===== config.mk =====
export PLATFORM = ihp-sg13g2
export DESIGN_NAME = biquad_cascade_tdm
export DESIGN_NICKNAME = d
export VERILOG_FILES = /design/src/rtl/biquad_pkg.sv /design/src/rtl/biquad_mac.sv /design/src/rtl/biquad_cascade_tdm.sv
export SDC_FILE = /design/constraint.sdc
export NUM_CORES = 2
export LEC_CHECK = 0
export ABC_AREA = 1
export BUFFER_PORTS_ARGS = -buffer_cell sg13g2_buf_4
export CAP_MARGIN = 20
export CORE_UTILIZATION = 55
export DETAILED_ROUTE_END_ITERATION = 12
export PLACE_DENSITY = 0.72
export REMOVE_ABC_BUFFERS = 1
export SYNTH_ARGS = -nofsm -noshare
export SYNTH_HDL_FRONTEND = slang
export SYNTH_HIERARCHICAL = 1
export SYNTH_SLANG_ARGS = --single-unit

===== constraint.sdc =====
create_clock -name clk_in -period 21.6 [get_ports clk_in]
set_input_delay 3.24 -clock clk_in [delete_from_list [all_inputs] [get_ports clk_in]]
set_output_delay 3.24 -clock clk_in [all_outputs]
set_load 0.01 [all_outputs]

===== src/rtl/biquad_pkg.sv =====
`default_nettype none
// ============================================================================
// Module   : biquad_pkg
// Purpose  : Shared types and helpers for the time-multiplexed biquad cascade:
//            coefficient slot order, FSM state encoding and the accumulator
//            saturation helper.
// Ports    : none (package)
// Revision : 1.0 - initial release
// ============================================================================
package biquad_pkg;

  // Coefficients are stored per stage in this order.
  localparam int NUM_COEF = 5;

  // The saturation helper works on a fixed 64-bit view of the accumulator;
  // narrower accumulators are sign-extended before the call.
  localparam int SAT_IN_W = 64;

  typedef enum logic [2:0] {
    C_B0 = 3'd0,
    C_B1 = 3'd1,
    C_B2 = 3'd2,
    C_A1 = 3'd3,
    C_A2 = 3'd4
  } coef_idx_e;

  typedef enum logic [1:0] {
    S_IDLE = 2'd0,
    S_MAC  = 2'd1,
    S_WB   = 2'd2,
    S_DONE = 2'd3
  } state_e;

  typedef struct packed {
    logic signed [SAT_IN_W-1:0] value;
    logic                       flag;
  } sat_res_t;

  // Clamp v into the signed range of a w-bit word; flag reports clipping.
  function automatic sat_res_t saturate(input logic signed [SAT_IN_W-1:0] v,
                                        input int unsigned w);
    sat_res_t                   r;
    logic signed [SAT_IN_W-1:0] hi;
    logic signed [SAT_IN_W-1:0] lo;
    hi = (64'sd1 <<< (w - 1)) - 64'sd1;
    lo = -(64'sd1 <<< (w - 1));
    if (v > hi) begin
      r.value = hi;
      r.flag  = 1'b1;
    end else if (v < lo) begin
      r.value = lo;
      r.flag  = 1'b1;
    end else begin
      r.value = v;
      r.flag  = 1'b0;
    end
    return r;
  endfunction

endpackage
`default_nettype wire


===== src/rtl/biquad_mac.sv =====
`default_nettype none
// ============================================================================
// Module   : biquad_mac
// Purpose  : Shared multiply / arithmetic-shift / accumulate datapath. Each
//            enabled cycle adds (or subtracts) one floor-shifted product term.
// Ports    : clk_in, rst_in      - clock, synchronous active-high reset
//            en_in               - accumulate this cycle
//            clear_in            - start a new sum with this term
//            sub_in              - subtract the term instead of adding it
//            operand_in, coef_in - signed multiplicands
//            acc_out             - registered accumulator
// Revision : 1.0 - initial release
// ============================================================================
module biquad_mac #(
  parameter int WIDTH      = 24,
  parameter int COEF_WIDTH = 32,
  parameter int SHIFT      = 20,
  parameter int ACC_WIDTH  = 64
) (
  input  logic                         clk_in,
  input  logic                         rst_in,
  input  logic                         en_in,
  input  logic                         clear_in,
  input  logic                         sub_in,
  input  logic signed [WIDTH-1:0]      operand_in,
  input  logic signed [COEF_WIDTH-1:0] coef_in,
  output logic signed [ACC_WIDTH-1:0]  acc_out
);

  localparam int PW = WIDTH + COEF_WIDTH;

  logic signed [PW-1:0]        w_prod;
  logic signed [ACC_WIDTH-1:0] w_ext;
  logic signed [ACC_WIDTH-1:0] w_term;
  logic signed [ACC_WIDTH-1:0] w_base;
  logic signed [ACC_WIDTH-1:0] acc_q;
  logic signed [ACC_WIDTH-1:0] acc_d;

  assign w_prod = operand_in * coef_in;
  // Sign-extend before shifting so each term is floored on its own.
  assign w_ext  = ACC_WIDTH'(w_prod);
  assign w_term = w_ext >>> SHIFT;

  always_comb begin
    acc_d  = acc_q;
    w_base = clear_in ? '0 : acc_q;
    if (en_in) begin
      acc_d = sub_in ? (w_base - w_term) : (w_base + w_term);
    end
  end

  always_ff @(posedge clk_in) begin
    if (rst_in) begin
      acc_q <= '0;
    end else begin
      acc_q <= acc_d;
    end
  end

  assign acc_out = acc_q;

endmodule
`default_nettype wire


===== src/rtl/biquad_cascade_tdm.sv =====
`default_nettype none
// ============================================================================
// Module   : biquad_cascade_tdm
// Purpose  : Runtime-programmable cascade of N_STAGES Direct Form I biquads
//            for N_CH channels, sharing one MAC. Each stage takes 5 MAC
//            cycles plus one write-back cycle.
// Ports    : clk_in, rst_in                 - clock, sync active-high reset
//            sample_in, ch_in, valid_in     - input sample with channel
//            ready_out                      - idle, sample accepted on valid
//            sample_out, ch_out, valid_out  - filtered result (1-cycle pulse)
//            sat_out                        - some stage clipped this sample
//            coef_we_in/addr_in/data_in     - coefficient write (stage*5+k)
//            clr_in                         - clear history, abort sample
// Revision : 1.0 - initial release
// ============================================================================
module biquad_cascade_tdm
  import biquad_pkg::*;
#(
  parameter int WIDTH      = 24,
  parameter int COEF_WIDTH = 32,
  parameter int SHIFT      = 20,
  parameter int N_CH       = 2,
  parameter int N_STAGES   = 2,
  parameter int ACC_WIDTH  = 64
) (
  input  logic                                   clk_in,
  input  logic                                   rst_in,
  input  logic signed [WIDTH-1:0]                sample_in,
  input  logic [((N_CH > 1) ? $clog2(N_CH) : 1)-1:0] ch_in,
  input  logic                                   valid_in,
  output logic                                   ready_out,
  output logic signed [WIDTH-1:0]                sample_out,
  output logic [((N_CH > 1) ? $clog2(N_CH) : 1)-1:0] ch_out,
  output logic                                   valid_out,
  output logic                                   sat_out,
  input  logic                                   coef_we_in,
  input  logic [$clog2(5*N_STAGES)-1:0]          coef_addr_in,
  input  logic signed [COEF_WIDTH-1:0]           coef_data_in,
  input  logic                                   clr_in
);

  localparam int CHW       = (N_CH > 1) ? $clog2(N_CH) : 1;
  localparam int STW       = (N_STAGES > 1) ? $clog2(N_STAGES) : 1;
  localparam int NCOEF_ALL = NUM_COEF * N_STAGES;
  localparam int NHIST     = N_CH * N_STAGES;
  localparam logic signed [COEF_WIDTH-1:0] C_UNITY = COEF_WIDTH'(64'd1 << SHIFT);

  // FSM and sequencing
  state_e                  state_q, state_d;
  coef_idx_e               k_q;
  logic [STW-1:0]          stage_q;
  logic [CHW-1:0]          ch_q;
  logic signed [WIDTH-1:0] x_cur_q;
  logic                    sat_acc_q;

  // Storage
  logic signed [COEF_WIDTH-1:0] coef_q [NCOEF_ALL];
  logic signed [WIDTH-1:0]      x1_q   [NHIST];
  logic signed [WIDTH-1:0]      x2_q   [NHIST];
  logic signed [WIDTH-1:0]      y1_q   [NHIST];
  logic signed [WIDTH-1:0]      y2_q   [NHIST];

  // Registered outputs
  logic signed [WIDTH-1:0] sample_q;
  logic [CHW-1:0]          ch_out_q;
  logic                    valid_q;
  logic                    sat_q;

  // Combinational helpers
  logic                         w_ch_ok;
  logic                         w_accept;
  logic                         w_last;
  logic                         w_mac_en;
  logic                         w_ready;
  logic                         w_addr_ok;
  int                           w_hidx;
  int                           w_cidx;
  logic signed [WIDTH-1:0]      w_operand;
  logic                         w_sub;
  logic signed [ACC_WIDTH-1:0]  w_acc;
  logic signed [SAT_IN_W-1:0]   w_acc64;
  sat_res_t                     w_sat;
  logic signed [WIDTH-1:0]      w_y;
  logic                         w_unused_sat;

  // Out-of-range channels only exist when N_CH is not a power of two.
  generate
    if (N_CH == (1 << CHW)) begin : g_ch_full
      assign w_ch_ok = 1'b1;
    end else begin : g_ch_chk
      assign w_ch_ok = (int'(ch_in) < N_CH);
    end
  endgenerate

  assign w_accept  = valid_in && w_ready && w_ch_ok && !clr_in;
  assign w_last    = (stage_q == STW'(N_STAGES - 1));
  assign w_addr_ok = (int'(coef_addr_in) < NCOEF_ALL);
  assign w_hidx    = int'(ch_q) * N_STAGES + int'(stage_q);
  assign w_cidx    = int'(stage_q) * NUM_COEF + int'(k_q);

  // ---------------------------------------------------------------- FSM
  always_ff @(posedge clk_in) begin
    if (rst_in) begin
      state_q <= S_IDLE;
    end else begin
      state_q <= state_d;
    end
  end

  always_comb begin
    state_d = state_q;
    case (state_q)
      S_IDLE:  if (w_accept) state_d = S_MAC;
      S_MAC:   if (k_q == C_A2) state_d = S_WB;
      S_WB:    state_d = w_last ? S_DONE : S_MAC;
      S_DONE:  state_d = S_IDLE;
      default: state_d = S_IDLE;
    endcase
    if (clr_in) begin
      state_d = S_IDLE;
    end
  end

  always_comb begin
    w_ready  = (state_q == S_IDLE);
    w_mac_en = (state_q == S_MAC);
  end

  // ---------------------------------------------------------- MAC feed
  always_comb begin
    w_operand = x_cur_q;
    w_sub     = 1'b0;
    case (k_q)
      C_B0:    w_operand = x_cur_q;
      C_B1:    w_operand = x1_q[w_hidx];
      C_B2:    w_operand = x2_q[w_hidx];
      C_A1: begin
        w_operand = y1_q[w_hidx];
        w_sub     = 1'b1;
      end
      C_A2: begin
        w_operand = y2_q[w_hidx];
        w_sub     = 1'b1;
      end
      default: w_operand = x_cur_q;
    endcase
  end

  biquad_mac #(
    .WIDTH      (WIDTH),
    .COEF_WIDTH (COEF_WIDTH),
    .SHIFT      (SHIFT),
    .ACC_WIDTH  (ACC_WIDTH)
  ) u_mac (
    .clk_in     (clk_in),
    .rst_in     (rst_in),
    .en_in      (w_mac_en),
    .clear_in   (k_q == C_B0),
    .sub_in     (w_sub),
    .operand_in (w_operand),
    .coef_in    (coef_q[w_cidx]),
    .acc_out    (w_acc)
  );

  assign w_acc64      = SAT_IN_W'(w_acc);
  assign w_sat        = saturate(w_acc64, WIDTH);
  assign w_y          = w_sat.value[WIDTH-1:0];
  assign w_unused_sat = ^w_sat.value[SAT_IN_W-1:WIDTH];

  // ------------------------------------------------------- sequencing
  always_ff @(posedge clk_in) begin
    if (rst_in) begin
      k_q       <= C_B0;
      stage_q   <= '0;
      ch_q      <= '0;
      x_cur_q   <= '0;
      sat_acc_q <= 1'b0;
    end else if (clr_in) begin
      k_q       <= C_B0;
      stage_q   <= '0;
      sat_acc_q <= 1'b0;
    end else begin
      case (state_q)
        S_IDLE: begin
          if (w_accept) begin
            x_cur_q   <= sample_in;
            ch_q      <= ch_in;
            k_q       <= C_B0;
            stage_q   <= '0;
            sat_acc_q <= 1'b0;
          end
        end
        S_MAC: begin
          if (k_q != C_A2) begin
            k_q <= coef_idx_e'(k_q + 3'd1);
          end
        end
        S_WB: begin
          k_q       <= C_B0;
          x_cur_q   <= w_y;
          sat_acc_q <= sat_acc_q | w_sat.flag;
          if (!w_last) begin
            stage_q <= stage_q + STW'(1);
          end
        end
        default: ;
      endcase
    end
  end

  // ------------------------------------------------------------ history
  always_ff @(posedge clk_in) begin
    if (rst_in || clr_in) begin
      for (int i = 0; i < NHIST; i++) begin
        x1_q[i] <= '0;
        x2_q[i] <= '0;
        y1_q[i] <= '0;
        y2_q[i] <= '0;
      end
    end else if (state_q == S_WB) begin
      x2_q[w_hidx] <= x1_q[w_hidx];
      x1_q[w_hidx] <= x_cur_q;
      y2_q[w_hidx] <= y1_q[w_hidx];
      y1_q[w_hidx] <= w_y;
    end
  end

  // ------------------------------------------------------- coefficients
  always_ff @(posedge clk_in) begin
    if (rst_in) begin
      for (int i = 0; i < NCOEF_ALL; i++) begin
        coef_q[i] <= ((i % NUM_COEF) == 0) ? C_UNITY : '0;
      end
    end else if (coef_we_in && w_ready && w_addr_ok) begin
      coef_q[coef_addr_in] <= coef_data_in;
    end
  end

  // ------------------------------------------------------------ outputs
  // Results are captured at the last write-back so they appear in DONE.
  always_ff @(posedge clk_in) begin
    if (rst_in) begin
      sample_q <= '0;
      ch_out_q <= '0;
      valid_q  <= 1'b0;
      sat_q    <= 1'b0;
    end else begin
      valid_q <= 1'b0;
      if (!clr_in && (state_q == S_WB) && w_last) begin
        valid_q  <= 1'b1;
        sample_q <= w_y;
        ch_out_q <= ch_q;
        sat_q    <= sat_acc_q | w_sat.flag;
      end
    end
  end

  assign ready_out  = w_ready;
  assign sample_out = sample_q;
  assign ch_out     = ch_out_q;
  assign valid_out  = valid_q;
  assign sat_out    = sat_q;

endmodule
`default_nettype wire


==> summary.txt <==
CTS
  – Post-CTS setup buffers: 0
  – Worst-path clk slew: 0.03 ns
  – # hold bufs at CTS: 0
  – Maximum buffer depth of the clock tree: 3
  – Clock insertion delay at the later pin of the skew report: 0.39 ns
  – CTS Buf Count: 121
  – CTS tree: done
  – Clock sink count: 827
  – Post_cts resized: 0
  – Root Buffer: buf_16
  – Htree depth: 4

Cells and area
  – Final core utilization: 59.6%
  – Layout cell share with drive strength beyond 1: 4.23%
  – Net count, final: 12500
  – Synth-to-layout area growth: 7.95%
  – Fillers: 14100

Place
  – Gpl congestion: between 0.4 and 0.5
  – DP HPWL: 248000 um
  – IO buf count: 93

Synth
  – XOR/XNOR share of the synthesized area: around 16%
  – Largest family of logic cells by synthesized area: simple AND/OR/NAND/NOR gates
  – Sequential share of the synthesized area: between 20% and 30%
  – Portion of netlist area occupied by mux cells: 0.250%
  – Synthesized area per cell: 12.1 um^2
  – Mapped Area: between 0.1 and 0.15 mm^2
  – Synthesized flop and latch total: 827
  – Synth area leader: dfrbpq_1
  – Simple-Gate Fraction of Synth Area: roughly 27%
  – Yosys cell types: 36
  – Cell with the most instances after synthesis: nand2_1
  – Synth warn: 7
  – Post-Syn Instances: ~11000
  – Top cells by count, synth: 2452 x nand2_1, 1223 x o21ai_1, 1170 x inv_1, 827 x dfrbpq_1, 823 x a21oi_1
  – Primary flip-flop cell chosen by synthesis mapping: dfrbpq_1
  – Compound-Gate Fraction of Synth Area: 16.6%
  – Synth area leaders: dfrbpq_1 29%, nand2_1 13%, xor2_1 8.6%
  – Synth top area share: between 20% and 30%

Setup path
  – Worst-path maximum fanout: 8
  – CP most frequent cell: nand2_2
  – RR Endpoint: u_mac/acc_out[63]$_SDFFE_PP0P_
  – WP data arrival: roughly 11 ns
  – Crit end category: flop
  – Crit path required time: 21.85 ns
  – Kind of critical path: reg2reg
  – Cells on worst reg2reg path: 87
  – CP Launch Type: flop
  – Crit-path max cell delay: 0.33 ns
  – R2r setup slk: 10.54 ns
  – Slowest stage cell on the critical path: nand2_1
  – Launch point of the worst reg-to-reg path: stage_q$_SDFFE_PP0P_

STA
  – Max-fanout violation count: 1
  – Fin Setup TNS: 0 ns
  – Slew margin rel.: 52.5%
  – Final setup vio count: 0
  – Minimum clock period: between 10 and 15 ns
  – Fmax: 0.0904 GHz
  – Max Slew Vio Count: 0
  – Unrepaired setup endpoints after global routing: no
  – Slew of the pin with the lowest slew margin: 1.19 ns
  – Worst Skew: ~0.034 ns
  – Number of failing hold endpoints at the final stage: 0
  – Crit share post-route: 51.2%

Min path
  – Hold Crit Class: reg2reg
  – Hold Path End: y1_q[0][19]$_SDFFCE_PN0P_
  – Hold Crit Depth: 2
  – HP Start: y1_q[0][19]$_SDFFCE_PN0P_

Die
  – Initial Util: between 50 and 60%
  – Die height: about 540 um
  – Row count: 132
  – Tap cells: 0
  – Die footprint: 0.287 mm^2
  – Die X-Extent: ~540 um
  – Core area: 0.249 mm^2
  – Io pins: 94

Global route
  – Vias in the first global route: slightly above 70000
  – First-pass GRT wire length: between 400000 and 500000 um
  – Largest net degree at the start of global routing: 17
  – Grt ovf: 0
  – Initial antenna violation count: 0
  – GRT Util Overall: a little over an eighth

Drt
  – Via count: 73300
  – First drt pass iteration count: 7
  – DRT Wirelength: ~300000 um
  – DRC: 0
  – Final ANT Viol Nets: 0
  – Post-DR vias/cell: 5.88
  – Wirelength per Cell: 24.0 um
  – Number of DRC markers in iteration 0: ~4800

Power and ir drop
  – Worst vdd ir: 2.30 mV
  – P per Cell Area: around 26 mW/mm^2
  – Lkg Pwr: 6900 nW
  – Tot Pwr: 0.00383 W

Run
  – MaxCap Viol Count: 0

Status
  – Failing checks: max-fanout violations
  – Outcome: finished, violations left
## placed cells by master, fill, tap and decap left out, types with 192 or more instances in the layout
cell type	n
a21o_1	206
a21oi_1	823
and2_1	230
buf_1	720
dfrbpq_1	827
inv_1	1171
nand2_1	2452
nand2_2	192
nand2b_1	286
nand3_1	424
nor2_1	786
o21ai_1	1223
tiehi	827
xnor2_1	699
xor2_1	820
## how the worst max path moves through the flow
stage,startpoint,slack (ns),end
5_1_grt,stage_q$_SDFFE_PP0P_,9.31,u_mac/acc_out[63]$_SDFFE_PP0P_
6_report,stage_q$_SDFFE_PP0P_,10.54,u_mac/acc_out[63]$_SDFFE_PP0P_
4_1_cts,stage_q$_SDFFE_PP0P_,10.63,u_mac/acc_out[63]$_SDFFE_PP0P_
2_1_floorplan,stage_q$_SDFFE_PP0P_,6.78,u_mac/acc_out[63]$_SDFFE_PP0P_
3_5_place_dp,stage_q$_SDFFE_PP0P_,10.67,u_mac/acc_out[63]$_SDFFE_PP0P_
3_3_place_gp,k_q[0]$_SDFFE_PP0P_,10.91,u_mac/acc_out[63]$_SDFFE_PP0P_
## critical path, delay by kind of cell (launching register included)
kind / cells / cell delay [ns]
and+or+nand+nor: 54 / 4.82
DFF: 1 / 0.26
buffers and inverters: 18 / 3.32
xor gates and xnor gates: 15 / 2.52
## where the power goes
group	switching [W]	total, W	internal (W)
Combinational	0.000257	0.000377	0.000119
Sequential	0.00000956	0.00211	0.00210
Clock	0.000474	0.00135	0.000866
## through the flow
stage	instances	setup slack [ns]	cell area [um^2]	hold WS [ns]
2_1_floorplan	11500	6.78	136000	0.266
3_5_place_dp	12300	10.67	143000	0.280
3_3_place_gp	12300	10.91	143000	0.276
5_1_grt	12500	9.31	149000	0.297
4_1_cts	12500	10.63	149000	0.288
6_report	12500	10.54	149000	0.286
## per-layer routing
metal / track usage (%) / vias to the layer above / wire (um)
Metal2: 31.4 / 33100 / 149000
Metal5: 0 / - / 144
Metal4: 0.423 / 25 / 15900
Metal1: - / 37800 / -
Metal3: 21.6 / 2392 / 134000
## registers in the layout, indices dropped and copies added (netlist names), 3 cells and up
name           count
coef_q           320
k_q                3
sample_out        24
u_mac/acc_out     64
x1_q              96
x2_q              96
x_cur_q           24
y1_q              96
y2_q              96
## layout make-up
| class | count | area, um^2 | area share, % |
|---|---|---|---|
| inverter | 1200 | 6630 | 4.46 |
| clock inverter | 2 | 16.3 | 0.0110 |
| timing repair buffer | 813 | 6580 | 4.42 |
| multi-input combinational | 8671 | 83100 | 55.9 |
| antenna | 1 | 5.44 | 0.00366 |
| tie | 827 | 6000 | 4.04 |
| clock buffer | 129 | 5850 | 3.94 |
| sequential | 827 | 40500 | 27.3 |
## kinds of logic (layout without fill, tap and decap cells)
| kind of cell | after synthesis | count (layout) |
|---|---|---|
| other | 2 | 828 |
| xor gates and xnor gates | 1519 | 1519 |
| AOI/OAI and AO/OA | 2387 | 2387 |
| muxes | 19 | 19 |
| buffers and inverters | 1847 | 2144 |
| DFF | 827 | 827 |
| and+or+nand+nor | 4746 | 4746 |
No activity file was read; power rests on OpenSTA's default activity.
